### config.mk
export PLATFORM = ihp-sg13g2
export DESIGN_NAME = fft_mem_sched
export DESIGN_NICKNAME = d
export VERILOG_FILES = /design/src/rtl/fft_pkg.sv /design/src/rtl/fft_mem_sched_delay_line.sv /design/src/rtl/fft_mem_sched.sv
export SDC_FILE = /design/constraint.sdc
export NUM_CORES = 1
export LEC_CHECK = 0
export BUFFER_PORTS_ARGS = -buffer_cell sg13g2_buf_2
export CORE_MARGIN = 35
export CORE_UTILIZATION = 53
export CTS_CLUSTER_SIZE = 6
export DETAILED_ROUTE_END_ITERATION = 8
export PLACE_DENSITY = 0.79
export SYNTH_ARGS = -nofsm -noshare
export SYNTH_HDL_FRONTEND = slang
export SYNTH_SLANG_ARGS = --single-unit
export TNS_END_PERCENT = 30
### constraint.sdc
create_clock -name CLK -period 1.9 [get_ports CLK]
set_input_delay 0.38 -clock CLK [delete_from_list [all_inputs] [get_ports CLK]]
set_output_delay 0.38 -clock CLK [all_outputs]
set_load 0.02 [all_outputs]
### src/rtl/fft_pkg.sv
// Shared state type, default geometry and address/twiddle helpers for the FFT memory scheduler.
// Addresses are computed at FFT_AW_MAX bits and truncated by the caller, so AWL must not exceed 16.
package fft_pkg;

    typedef enum logic [1:0] {
        S_IDLE  = 2'd0,
        S_RUN   = 2'd1,
        S_DRAIN = 2'd2,
        S_DONE  = 2'd3
    } fft_state_t;

    localparam int FFT_AWL    = 8;
    localparam int FFT_RD_LAT = 1;
    localparam int FFT_BF_LAT = 3;
    localparam int FFT_N      = 2 ** FFT_AWL;
    localparam int FFT_L      = FFT_RD_LAT + FFT_BF_LAT;
    localparam int FFT_AW_MAX = 16;

    // Top address: insert a zero bit at position s of butterfly index k.
    function automatic logic [FFT_AW_MAX-1:0] fft_top_addr(input logic [FFT_AW_MAX-1:0] k,
                                                           input int s);
        logic [FFT_AW_MAX-1:0] span_mask;
        span_mask = (FFT_AW_MAX'(1) << s) - FFT_AW_MAX'(1);
        return ((k >> s) << (s + 1)) | (k & span_mask);
    endfunction

    function automatic logic [FFT_AW_MAX-1:0] fft_bot_addr(input logic [FFT_AW_MAX-1:0] k,
                                                           input int s);
        return fft_top_addr(k, s) | (FFT_AW_MAX'(1) << s);
    endfunction

    function automatic logic [FFT_AW_MAX-1:0] fft_tw_addr(input logic [FFT_AW_MAX-1:0] k,
                                                          input int s,
                                                          input int awl);
        logic [FFT_AW_MAX-1:0] span_mask;
        span_mask = (FFT_AW_MAX'(1) << s) - FFT_AW_MAX'(1);
        return (k & span_mask) << (awl - 1 - s);
    endfunction

endpackage

### src/rtl/fft_mem_sched_delay_line.sv
// fft_addr_delay_line: fixed-depth shift register of {valid, top, bot} tracking in-flight butterflies.
// The last stage is the write-back due in the current cycle; i_clr drops every pending entry.
module fft_addr_delay_line #(
    parameter int DEPTH = 4,
    parameter int AW    = 8
) (
    input  logic          CLK,
    input  logic          RST,
    input  logic          i_clr,
    input  logic          i_vld,
    input  logic [AW-1:0] i_top,
    input  logic [AW-1:0] i_bot,
    output logic          o_vld,
    output logic [AW-1:0] o_top,
    output logic [AW-1:0] o_bot,
    output logic          o_any_vld
);

    logic [DEPTH-1:0] r_vld;
    logic [AW-1:0]    r_top [DEPTH];
    logic [AW-1:0]    r_bot [DEPTH];

    always_ff @(posedge CLK or posedge RST) begin
        if (RST) begin
            r_vld <= '0;
        end else if (i_clr) begin
            r_vld <= '0;
        end else begin
            r_vld[0] <= i_vld;
            for (int i = 1; i < DEPTH; i++) begin
                r_vld[i] <= r_vld[i-1];
            end
        end
    end

    // NOTE: only the valid bits are reset; address fields are never consumed while their valid bit is 0.
    always_ff @(posedge CLK) begin
        r_top[0] <= i_top;
        r_bot[0] <= i_bot;
        for (int i = 1; i < DEPTH; i++) begin
            r_top[i] <= r_top[i-1];
            r_bot[i] <= r_bot[i-1];
        end
    end

    assign o_vld     = r_vld[DEPTH-1];
    assign o_top     = r_top[DEPTH-1];
    assign o_bot     = r_bot[DEPTH-1];
    assign o_any_vld = |r_vld;

endmodule

### src/rtl/fft_mem_sched.sv
// In-place radix-2 FFT RAM scheduler: issues butterfly reads and write-backs across all stages.
// Optional FFT_SCHED_ABORT_EN adds i_ABORT, which drops the transform and pending write-backs.
module fft_mem_sched
    import fft_pkg::*;
#(
    parameter int AWL    = FFT_AWL,
    parameter int RD_LAT = FFT_RD_LAT,
    parameter int BF_LAT = FFT_BF_LAT
) (
    input  logic           CLK,
    input  logic           RST,
    input  logic           i_START,
    output logic           o_BUSY,
    output logic           o_DONE,
    output logic           o_EN,
    output logic           o_WrE,
    output logic [AWL-1:0] o_ADDR_A,
    output logic [AWL-1:0] o_ADDR_B,
    output logic           o_RD_VLD,
    output logic [AWL-2:0] o_TW_ADDR
`ifdef FFT_SCHED_ABORT_EN
    ,
    input  logic           i_ABORT
`endif
);

    localparam int N   = 2 ** AWL;
    localparam int L   = RD_LAT + BF_LAT;
    localparam int KW  = AWL - 1;
    localparam int TWW = AWL - 1;
    localparam int SW  = (AWL > 2) ? $clog2(AWL) : 1;

    fft_state_t     r_state, w_state_nxt;
    logic [SW-1:0]  r_s, w_s_nxt;
    logic [KW-1:0]  r_k, w_k_nxt;

    logic           r_busy, r_done, r_en, r_wre, r_rd_vld;
    logic [AWL-1:0] r_addr_a, r_addr_b;
    logic [TWW-1:0] r_tw;
    logic           w_busy_nxt, w_done_nxt, w_en_nxt, w_wre_nxt, w_rd_vld_nxt;
    logic [AWL-1:0] w_addr_a_nxt, w_addr_b_nxt;
    logic [TWW-1:0] w_tw_nxt;

    logic           w_abort, w_wb_due, w_drain_done, w_last_stage, w_rd_issue, w_rd_last;
    logic [SW-1:0]  w_rd_s;
    logic [KW-1:0]  w_rd_k;
    logic [AWL-1:0] w_rd_top, w_rd_bot, w_dl_top, w_dl_bot;
    logic [TWW-1:0] w_rd_tw;
    logic           w_dl_vld, w_dl_any;

`ifdef FFT_SCHED_ABORT_EN
    assign w_abort = i_ABORT && (r_state != S_IDLE);
`else
    assign w_abort = 1'b0;
`endif

    // A due write-back always wins the ports; reads only fill otherwise idle cycles.
    assign w_wb_due     = w_dl_vld && !w_abort;
    assign w_drain_done = (r_state == S_DRAIN) && !w_dl_any;
    assign w_last_stage = (r_s == SW'(AWL - 1));
    assign w_rd_issue   = !w_abort && !w_wb_due &&
                          (((r_state == S_IDLE) && i_START) ||
                           (r_state == S_RUN) ||
                           (w_drain_done && !w_last_stage));

    assign w_rd_s    = (r_state == S_DRAIN) ? r_s + SW'(1) :
                       (r_state == S_RUN)   ? r_s : '0;
    assign w_rd_k    = (r_state == S_RUN) ? r_k : '0;
    assign w_rd_last = (w_rd_k == KW'(N / 2 - 1));
    assign w_rd_top  = AWL'(fft_top_addr(FFT_AW_MAX'(w_rd_k), int'(w_rd_s)));
    assign w_rd_bot  = AWL'(fft_bot_addr(FFT_AW_MAX'(w_rd_k), int'(w_rd_s)));
    assign w_rd_tw   = TWW'(fft_tw_addr(FFT_AW_MAX'(w_rd_k), int'(w_rd_s), AWL));

    fft_addr_delay_line #(
        .DEPTH (L),
        .AW    (AWL)
    ) u_delay_line (
        .CLK       (CLK),
        .RST       (RST),
        .i_clr     (w_abort),
        .i_vld     (w_rd_issue),
        .i_top     (w_rd_top),
        .i_bot     (w_rd_bot),
        .o_vld     (w_dl_vld),
        .o_top     (w_dl_top),
        .o_bot     (w_dl_bot),
        .o_any_vld (w_dl_any)
    );

    always_ff @(posedge CLK or posedge RST) begin
        if (RST) begin
            r_state  <= S_IDLE;
            r_s      <= '0;
            r_k      <= '0;
            r_busy   <= 1'b0;
            r_done   <= 1'b0;
            r_en     <= 1'b0;
            r_wre    <= 1'b0;
            r_rd_vld <= 1'b0;
            r_addr_a <= '0;
            r_addr_b <= '0;
            r_tw     <= '0;
        end else begin
            r_state  <= w_state_nxt;
            r_s      <= w_s_nxt;
            r_k      <= w_k_nxt;
            r_busy   <= w_busy_nxt;
            r_done   <= w_done_nxt;
            r_en     <= w_en_nxt;
            r_wre    <= w_wre_nxt;
            r_rd_vld <= w_rd_vld_nxt;
            r_addr_a <= w_addr_a_nxt;
            r_addr_b <= w_addr_b_nxt;
            r_tw     <= w_tw_nxt;
        end
    end

    // NOTE: every signal gets a default before the branches so no path leaves it unassigned (no latch).
    always_comb begin
        w_state_nxt = r_state;
        w_s_nxt     = r_s;
        w_k_nxt     = r_k;
        if (w_abort) begin
            w_state_nxt = S_IDLE;
        end else if (w_rd_issue) begin
            w_s_nxt     = w_rd_s;
            w_k_nxt     = w_rd_k + KW'(1);
            w_state_nxt = w_rd_last ? S_DRAIN : S_RUN;
        end else begin
            case (r_state)
                S_DRAIN: if (w_drain_done) w_state_nxt = S_DONE;
                S_DONE:  w_state_nxt = S_IDLE;
                default: w_state_nxt = r_state;
            endcase
        end
    end

    always_comb begin
        w_en_nxt     = w_wb_due || w_rd_issue;
        w_wre_nxt    = w_wb_due;
        w_rd_vld_nxt = w_rd_issue;
        w_addr_a_nxt = r_addr_a;
        w_addr_b_nxt = r_addr_b;
        w_tw_nxt     = r_tw;
        if (w_wb_due) begin
            w_addr_a_nxt = w_dl_top;
            w_addr_b_nxt = w_dl_bot;
        end else if (w_rd_issue) begin
            w_addr_a_nxt = w_rd_top;
            w_addr_b_nxt = w_rd_bot;
            w_tw_nxt     = w_rd_tw;
        end
        w_busy_nxt = (w_state_nxt != S_IDLE);
        w_done_nxt = (w_state_nxt == S_DONE);
    end

    assign o_BUSY    = r_busy;
    assign o_DONE    = r_done;
    assign o_EN      = r_en;
    assign o_WrE     = r_wre;
    assign o_RD_VLD  = r_rd_vld;
    assign o_ADDR_A  = r_addr_a;
    assign o_ADDR_B  = r_addr_b;
    assign o_TW_ADDR = r_tw;

endmodule

== Word level (Yosys, flattened, before mapping) ==
Memories as Yosys holds them, arrays and structs flattened.
Cells that the tools add are included.

* Memories kept: 2
* Output and inout port bits: 28
* Register bits: 44
* Bits in read-only memories: 0
* Bits in latches: 0
* Memory bits (writable): 64

{| class="wikitable"
|+ Memory list
! memory !! depth !! width !! rd ports !! clocked after memory_dff !! wr ports !! RTL line !! RTL
|-
| u_delay_line.r_bot || 4 || 8 || 4 || 0 || 4 || fft_mem_sched_delay_line.sv:21 || <nowiki>logic [AW-1:0] r_bot [DEPTH];</nowiki>
|-
| u_delay_line.r_top || 4 || 8 || 4 || 0 || 4 || fft_mem_sched_delay_line.sv:20 || <nowiki>logic [AW-1:0] r_top [DEPTH];</nowiki>
|}

* Div/mod/pow operators: 0
* Mux-type cells: 11
* Add/sub/neg operators: 5
* Equality and inequality tests: 6
* Multipliers: 0
* $lt $le $gt $ge: 0
* Bitwise gates (word level): 4
* Shift operators: 4
* Reduce and logical (&&, ||, !) cells: 15

{| class="wikitable"
|+ Operators with widths
! cell !! number
|-
| 2-to-1 mux 8 bit || 4
|-
| left shift 16 x 32 -> 7 bit || 1
|-
| AND 7 x 16 -> 16 bit || 1
|-
| bitwise OR 8 bit || 2
|-
| left shift 1 x 3 -> 16 bit, first input constant || 1
|-
| left shift 16 x 4 -> 8 bit || 1
|-
| >> shifter 7 x 3 -> 16 bit || 1
|-
| subtractor 16 x 2 -> 16 bit, second input constant || 1
|-
| adder 7 x 1 -> 7 bit, second input constant || 1
|-
| equality test 7 bit, second input constant || 1
|-
| 2-to-1 mux 7 bit || 1
|-
| equality test 2 bit, second input constant || 3
|-
| 2-to-1 mux 2 bit || 3
|-
| 2-to-1 mux 3 bit || 2
|-
| adder 3 x 1 -> 4 bit, second input constant || 1
|-
| logical AND 1 bit || 4
|-
| one-hot mux 2 bit (2 select lines) || 1
|-
| nonzero test 2 bit || 2
|-
| OR reduction 4 bit || 1
|-
| subtractor 3 x 3 -> 4 bit, first input constant || 1
|-
| adder 3 x 1 -> 3 bit, second input constant || 1
|-
| equality test 3 bit, second input constant || 1
|-
| logical NOT 1 bit || 3
|-
| logical OR 1 bit || 3
|-
| 4 further kinds || 4
|}

== Longest topological paths before layout ==
Gate-level depths: netlist (run 1).

* Word-level depth: 10
* Gate-level depth with buffers: 11
* Gate-level depth less buffers: 8

== By module ==
A second synthesis (run 1) with hierarchy kept.

* Cell total of the unflattened synthesis: 446
* Area total of the unflattened synthesis: 8,512.7 sq um

{| class="wikitable"
|+ Modules (own cells, without submodules)
! module !! cells each !! instances !! area an instance (sq um) !! seq. area each (sq um)
|-
| fft_mem_sched || 371 || 1 || 5,118.0 || 1,959.6
|-
| fft_addr_delay_line || 75 || 1 || 3,394.7 || 3,331.2
|}

== Worst setup path before layout (run 1) ==
OpenSTA, ideal clock, no wires.

* Kind: reg2reg
* From: register r_state[0]
* To: register r_addr_b[7] (netlist: o_ADDR_B[7])
* Cell stages (with the launch flop): 10
* Clock period less this slack: 1,468 ps
* Path slack: 432 ps
* Buffers on the path: 2
* Data required time: 1,778 ps
* Arrival: 1,346 ps
* Path through: dfrbpq_1 buf_16 nand2b_2 buf_8 o21ai_1 a21oi_2 mux2_2 a221oi_1 and3_1 o21ai_1

* Longest elaborated chain between the ends: 10
* Elaborated cells on any way between the ends: 23
* Those cells by class: 2 x add/sub; 2 x eq/ne; 3 x shift; 5 x mux; 3 x bitwise; 8 x reduce/logical

{| class="wikitable"
|+ RTL lines
! element !! RTL line !! RTL
|-
| start: declaration || fft_mem_sched.sv:33 || <nowiki>fft_state_t r_state, w_state_nxt;</nowiki>
|-
| start signal: assignment || fft_mem_sched.sv:104 || <nowiki>r_state <= w_state_nxt;</nowiki>
|-
| equality test 2 x 1 -> 1 bit || fft_mem_sched.sv:63, fft_mem_sched.sv:67, fft_mem_sched.sv:68 ||
|-
| 2-to-1 mux 3 bit || fft_mem_sched.sv:67 || <nowiki>(r_state == S_RUN) ? r_s : '0;</nowiki>
|-
| 2-to-1 mux 3 bit || fft_mem_sched.sv:66 || <nowiki>assign w_rd_s = (r_state == S_DRAIN) ? r_s + SW'(1) :</nowiki>
|-
| left shift 1 x 3 -> 16 bit || n/a ||
|-
| subtractor 16 x 2 -> 16 bit || n/a ||
|-
| AND 7 x 16 -> 16 bit || n/a ||
|-
| bitwise OR 8 bit || fft_pkg.sv:24 || <nowiki>return ((k >> s) << (s + 1)) | (k & span_mask);</nowiki>
|-
| bitwise OR 8 bit || fft_pkg.sv:29 || <nowiki>return fft_top_addr(k, s) | (FFT_AW_MAX'(1) << s);</nowiki>
|-
| 2-to-1 mux 8 bit || fft_mem_sched.sv:148 || <nowiki>end else if (w_rd_issue) begin</nowiki>
|-
| 2-to-1 mux 8 bit || fft_mem_sched.sv:145 || <nowiki>if (w_wb_due) begin</nowiki>
|-
| end signal: assignment || fft_mem_sched.sv:113 || <nowiki>r_addr_b <= w_addr_b_nxt;</nowiki>
|-
| end: declaration || fft_mem_sched.sv:38 || <nowiki>logic [AWL-1:0] r_addr_a, r_addr_b;</nowiki>
|}

Parallel ways exist; a longest one is shown, timed or not. The select of a mux whose other input is x is not followed.
A chain may end at the register's enable or synchronous reset.

== Final worst setup path (run 1) ==
* From: register r_s[1]
* To: register r_addr_a[6] (netlist: o_ADDR_A[6])

* Longest elaborated chain between the ends: 8
* Elaborated cells on any way between the ends: 18
* Those cells by class: 3 x add/sub; 1 x eq/ne; 3 x shift; 4 x mux; 2 x bitwise; 5 x reduce/logical

{| class="wikitable"
|+ RTL lines
! element !! RTL line !! RTL
|-
| start: declaration || fft_mem_sched.sv:34 || <nowiki>logic [SW-1:0] r_s, w_s_nxt;</nowiki>
|-
| start signal: assignment || fft_mem_sched.sv:105 || <nowiki>r_s <= w_s_nxt;</nowiki>
|-
| adder 3 x 1 -> 3 bit / 2-to-1 mux 3 bit (equally long branches) || fft_mem_sched.sv:66, fft_mem_sched.sv:67 ||
|-
| 2-to-1 mux 3 bit || fft_mem_sched.sv:66 ||
|-
| left shift 1 x 3 -> 16 bit || n/a ||
|-
| subtractor 16 x 2 -> 16 bit || n/a ||
|-
| AND 7 x 16 -> 16 bit || n/a ||
|-
| bitwise OR 8 bit || fft_pkg.sv:24 ||
|-
| 2-to-1 mux 8 bit || fft_mem_sched.sv:148 ||
|-
| 2-to-1 mux 8 bit || fft_mem_sched.sv:145 ||
|-
| end signal: assignment || fft_mem_sched.sv:112 || <nowiki>r_addr_a <= w_addr_a_nxt;</nowiki>
|-
| end: declaration || fft_mem_sched.sv:38 ||
|}

Parallel ways exist; a longest one is shown, timed or not. The select of a mux whose other input is x is not followed.

==> results of run 1 <==
registers in the layout, indices dropped and copies added, names as in the netlist:
register	count
u_delay_line.r_bot	32
u_delay_line.r_vld	4
o_WrE	1
o_TW_ADDR	7
o_ADDR_B	8
o_ADDR_A	8
o_EN	1
o_BUSY	1
r_k	7
u_delay_line.r_top	32
r_state	2
o_DONE	1
r_s	3
logic make-up after synthesis:
kind of cell,after synthesis,share of synthesized area
simple gates,149,0.156
flops,107,0.621
compound gates,106,0.127
buf+inv,50,0.0557
mux,16,0.0350
xor+xnor,2,0.00344
other cells,1,0.000860
power groups by stage:
stage	clock network (W)	logic [W]	registers (W)
2_1_floorplan	0	0.000545	0.00405
3_3_place_gp	0	0.000840	0.00403
3_5_place_dp	0	0.000866	0.00406
4_1_cts	0.00118	0.000869	0.00403
5_1_grt	0.00124	0.000953	0.00407
6_report	0.00116	0.000866	0.00402
metal layers:
layer,GRT usage,vias to the layer above
Metal1,-,1775
Metal2,0.133,1556
Metal3,0.0805,139
Metal4,0.000780,6
Metal5,0,-
cells in the mapped netlist (3+ instances only):
cell type | n | share of area
mux2_2 | 3 | 0.0071
nand3_1 | 11 | 0.012
and2_1 | 13 | 0.014
nand4_1 | 5 | 0.0064
o21ai_1 | 52 | 0.056
nor2b_1 | 10 | 0.011
or2_1 | 5 | 0.0054
nor4_1 | 4 | 0.0052
nor3_1 | 13 | 0.014
a21oi_1 | 23 | 0.025
nand2b_1 | 10 | 0.011
buf_4 | 6 | 0.010
dfrbpq_1 | 107 | 0.62
and3_1 | 8 | 0.012
a221oi_1 | 10 | 0.017
buf_8 | 3 | 0.0084
inv_1 | 19 | 0.012
mux2_1 | 13 | 0.028
nand2_1 | 43 | 0.037
buf_1 | 17 | 0.015
a21o_1 | 10 | 0.015
nor2_1 | 19 | 0.016
a22oi_1 | 10 | 0.013
worst register-to-register path, stage delays in order (launching register included):
cell and delay, ps:
dfrbpq_1 260, buf_1 170, nor2_1 230, a21oi_1 120
a221oi_1 310, a21oi_1 290, a221oi_1 180
stage by stage:
| stage | worst slack (ps) | cells | cell area, sq um |
|---|---|---|---|
| 6_report | 185 | 570 | 9630 |
| 5_1_grt | 48.0 | 570 | 9630 |
| 4_1_cts | 211 | 570 | 9630 |
| 3_5_place_dp | 240 | 548 | 9210 |
| 3_3_place_gp | 285 | 548 | 9210 |
| 2_1_floorplan | 432 | 494 | 8900 |
final cells by class:
| type | instances | area [sq um] | area share |
|---|---|---|---|
| clock inverter | 5 | 27.2 | 0.00283 |
| tie | 64 | 464 | 0.0482 |
| sequential | 107 | 5240 | 0.544 |
| multi-input combinational | 273 | 2720 | 0.283 |
| clock buffer | 17 | 392 | 0.0407 |
| timing repair buffer | 84 | 671 | 0.0697 |
| inverter | 20 | 111 | 0.0115 |
how the worst max path moves through the flow:
stage / endpoint / slack [ps] / cells after the start
6_report: o_ADDR_A[6] / 190 / 6
5_1_grt: o_ADDR_B[2] / 50 / 8
4_1_cts: o_ADDR_B[4] / 210 / 8
3_5_place_dp: o_ADDR_B[7] / 240 / 8
3_3_place_gp: o_ADDR_B[2] / 290 / 8
2_1_floorplan: o_ADDR_B[7] / 430 / 9
==> key figures, run 1 <==
Run status
  – Status: finished with violations
  – Violated checks: max-fanout violations

Pwr
  – Combinational fraction of design power: 0.143
  – Switching share of power: 0.196
  – Clock network power share: 0.191
  – PwrDens: 628 mW/mm^2
  – P_leak: 404 nW
  – Max IR drop VDD: 0.00943 V
  – Seq pwr share: 0.665
  – Power, Total: 0.00604 W
  – Pint: 0.00486 W
  – P_sw: 0.00118 W

Die
  – Well tap count: 0
  – IO Count: 31
  – Row Count: 32
  – Die Span Y: 196 um
  – Initial Util: 0.555
  – Core footprint: 0.0152 sq mm
  – Total die area: 0.0385 sq mm
  – Die Wd: 196 um

Setup path
  – Startpoint types: register
  – Critical Path End Type: register
  – CP Class: reg -> reg
  – RR Endpoint: o_ADDR_A[6]
  – RR Startpoint: r_s[1]
  – CP top delay family: compound AO/OA/AOI/OAI gates
  – Buf+Inv Stages, Crit Path: 1
  – Slowest stage delay, CP: 310 ps
  – Critical Path Source: r_s[1]
  – Critical Path RT: 2100 ps
  – Flop2flop setup slack: 190 ps
  – Worst reg2reg path depth: 6
  – Slowest CP cell: a221oi_1
  – Crit path arrival time: 1910 ps
  – Crit-path cells: buf_1 -> nor2_1 -> a21oi_1 -> a221oi_1 -> a21oi_1 -> a221oi_1
  – Max Fanout on Critical Path: 8

Min path
  – Hold depth: 0
  – Hold path start: u_delay_line.r_bot[2][1]
  – Worst min-delay path class: reg -> reg
  – Hold Crit Endpoint: u_delay_line.r_bot[3][1]

STA
  – RSZ-0062 raised after global routing: false
  – Worst Skew: 7.94 ps
  – Fmax: 583 MHz
  – Final Hold Viols: 0
  – Setup TNS: 0 ps
  – Worst hold slack: 193 ps
  – Slew HR: 0.870
  – Max-slew violations: 0
  – Period utilization: 0.902
  – Max-fanout violation count: 1
  – Finish-stage setup viols: 0
  – Worst slew pin tran: 325 ps
  – Post-layout min period: 1710 ps

Detailed routing
  – Metal2 wire length: 7880 um
  – DR pass1 iterations: 4
  – Metal4 routed WL: 816 um
  – Wire per inst: 26.4 um
  – Final wirelength: 15,100 um
  – WL Metal3: 6320 um
  – DRT iter0 DRCs: 255
  – Highest routing layer actually used: Metal5
  – Via-per-instance ratio: 6.10
  – Via Count: 3,476
  – # DRC: 0
  – Final ANT Viol Nets: 0

Clock network
  – H-tree levels: 4
  – CTS Buf Count: 17
  – Post-CTS setup buffers: 0
  – Clock transition at path regs: 40 ps
  – CTS tree: built
  – Root buf cell: buf_4
  – CTS resizes: 0
  – Clock Path Buffers: 2
  – Hold buffer count at cts: 0
  – Skew-Pair Late Insertion Delay: 350 ps
  – Sink Count: 107

Yosys
  – Avg Inst Size Synth: 19.6 sq um
  – Yosys warns: 1
  – Seq cells post-synth: 107
  – Seq/Total Area, Yosys: 0.621
  – Primary FF master, synth: dfrbpq_1
  – Synth Instances: 431
  – Cell Area, Synth: 0.00844 sq mm
  – Count of different cell masters after synthesis: 36

Cells and area
  – Most common cell after layout, fill and taps aside: dfrbpq_1
  – Final core utilization: 0.633
  – Layout cell share with drive strength beyond 1: 0.105
  – Area growth from synthesis to layout: 14.1%
  – Inserted Diodes: 0
  – Nets: 570
  – Most frequent cells in the layout: 107 x dfrbpq_1, 64 x tiehi, 52 x o21ai_1, 50 x buf_1, 43 x nand2_1
  – Filler cells: 737

Placed design
  – Port bufs: 30
  – DP Wirelength: 11,700 um
  – Final GP Congestion: 0.501

Global routing
  – Largest net degree at the start of global routing: 17
  – First-pass GRT wire length: 23,300 um
  – Number of global-route vias before repair: 3,486
  – Total congestion overflow: 0
  – Initial antenna violation count: 0
  – GRT Overall Usage: 0.0523

Job
  – Max-cap violations: 0
Note: power is estimated with default switching activity, not from simulation.
==> run 2, diff against run 1 <==
--- a/config.mk
+++ b/config.mk
@@ -11,6 +11,7 @@
 export CTS_CLUSTER_SIZE = 6
 export DETAILED_ROUTE_END_ITERATION = 8
 export PLACE_DENSITY = 0.79
+export REMOVE_ABC_BUFFERS = 1
 export SYNTH_ARGS = -nofsm -noshare
 export SYNTH_HDL_FRONTEND = slang
 export SYNTH_SLANG_ARGS = --single-unit
==> run 2 against run 1 <==
Net effect:
- the run still ends with max-fanout violations unresolved
- global-route usage fell by 0.17 points
- worst hold slack barely moved
- critical path depth rose by 1
- combinational power fell by 2%
- sequential share of layout area barely moved
- highest routed layer unchanged
- routed wire length fell by 3.2%
- via count rose by 0.81%
- count of clock-buffer cells in the layout did not move
==> key figures, run 2 (same netlist as run 1, synthesis figures left out) <==
Run status
  – Status: finished with violations
  – Violated checks: max-fanout violations

Die
  – Die Span Y: 196 um
  – IO Count: 31
  – Row Count: 32
  – Initial Util: 0.555
  – Die Wd: 196 um
  – Well tap count: 0
  – Total die area: 0.0385 sq mm
  – Core footprint: 0.0152 sq mm

Setup path
  – Slowest stage delay, CP: 290 ps
  – Critical Path RT: 2090 ps
  – Crit path arrival time: 1910 ps
  – CP Class: reg -> reg
  – Critical Path End Type: register
  – Buf+Inv Stages, Crit Path: 2
  – CP top delay family: compound AO/OA/AOI/OAI gates
  – Startpoint types: register
  – Max Fanout on Critical Path: 8
  – Critical Path Source: r_s[1]
  – Slowest CP cell: a21oi_1
  – Crit-path cells: buf_1 -> buf_1 -> mux2_1 -> nand2_1 -> a221oi_1 -> a21oi_1 -> a221oi_1
  – RR Startpoint: r_s[1]

Clock network
  – Skew-Pair Late Insertion Delay: 340 ps
  – Sink Count: 107
  – H-tree levels: 4
  – CTS Buf Count: 17
  – CTS tree: built
  – Clock Path Buffers: 2
  – Clock transition at path regs: 40 ps
  – Root buf cell: buf_4

Detailed routing
  – Via-per-instance ratio: 6.14
  – Wire per inst: 25.5 um
  – DR pass1 iterations: 5
  – Via Count: 3,504
  – # DRC: 0
  – DRT iter0 DRCs: 287
  – Final wirelength: 14,600 um
  – Final ANT Viol Nets: 0

Pwr
  – PwrDens: 625 mW/mm^2
  – P_leak: 398 nW
  – Max IR drop VDD: 0.00859 V

STA
  – Worst slew pin tran: 395 ps
  – Final Hold Viols: 0
  – Max-fanout violation count: 1
  – Worst hold slack: 192 ps
  – Fmax: 583 MHz
  – Max-slew violations: 0
  – Setup TNS: 0 ps
  – Finish-stage setup viols: 0
  – Slew HR: 0.843
  – Worst Skew: 7.05 ps
  – Post-layout min period: 1720 ps
  – RSZ-0062 raised after global routing: false
  – Period utilization: 0.903

Cells and area
  – Most frequent cells in the layout: 107 x dfrbpq_1, 64 x tiehi, 53 x buf_1, 52 x o21ai_1, 43 x nand2_1
  – Nets: 571
  – Filler cells: 764
  – Most common cell after layout, fill and taps aside: dfrbpq_1
  – Inserted Diodes: 0
  – Biggest registers after layout: u_delay_line.r_bot x32, u_delay_line.r_top x32
  – Layout cell share with drive strength beyond 1: 0.103
  – Area growth from synthesis to layout: 14.2%
  – Finished Layout Cells: 571

Placed design
  – Final GP Congestion: 0.521
  – Post-Place Cells: 549
  – Port bufs: 30
  – DP Wirelength: 11,300 um

Min path
  – Hold path start: u_delay_line.r_top[1][3]
  – Worst min-delay path class: reg -> reg

Job
  – Max-cap violations: 0

Global routing
  – Total congestion overflow: 0
  – GRT Overall Usage: 0.0506
  – Number of global-route vias before repair: 3,461
  – Largest net degree at the start of global routing: 17
  – Initial antenna violation count: 0
  – First-pass GRT wire length: 22,600 um
-- run 2: where the power goes --
group | switching, W | internal [W]
clock | 0.000518 | 0.000643
sequential | 0.000145 | 0.00387
combinational | 0.000502 | 0.000345
-- run 2: area by class of cell --
| type | count | area, sq um | share of cell area |
|---|---|---|---|
| multi-input combinational | 273 | 2730 | 0.283 |
| clock inverter | 5 | 27.2 | 0.00282 |
| timing repair buffer | 85 | 675 | 0.0700 |
| clock buffer | 17 | 392 | 0.0407 |
| inverter | 20 | 111 | 0.0115 |
| tie | 64 | 464 | 0.0482 |
| sequential | 107 | 5240 | 0.544 |
-- run 2: what timing repair did --
action | CTS | global route
gates resized for setup | 0 | 1
setup buffers | 0 | 0
hold buffers | 0 | 0
endpoints found under the setup margin | 0 | 3
-- run 2: stage by stage --
stage                     setup slack, ps   util  total power, W  area (sq um)
final                                 184  0.633         0.00602          9640
after global placement                227  0.606         0.00486          9210
after detailed placement              172  0.606         0.00490          9210
after global routing                 42.3  0.633         0.00627          9640
after floorplan                     -84.2      -         0.00456          8540
after CTS                             148  0.633         0.00607          9630
-- run 2: final timing paths --
| kind | endpoint | slack, ps | depth (start not counted) |
|---|---|---|---|
| setup / recovery | o_ADDR_A[6] | 180 | 7 |
| hold / removal | u_delay_line.r_top[2][3] | 190 | 0 |
| setup reg to reg | o_ADDR_A[6] | 180 | 7 |
| hold reg to reg | u_delay_line.r_top[2][3] | 190 | 0 |
| max in group asynchronous | o_TW_ADDR[3] | 1090 | 4 |
| min in group asynchronous | o_EN | 260 | 2 |
-- run 2: routing by layer --
layer	vias up	track usage	share of wire	wire length, um
Metal2	1568	0.123	0.49	7160
Metal5	-	0	0.0021	30
Metal3	138	0.0827	0.45	6600
Metal4	6	0.000780	0.055	797
Metal1	1792	-	-	-
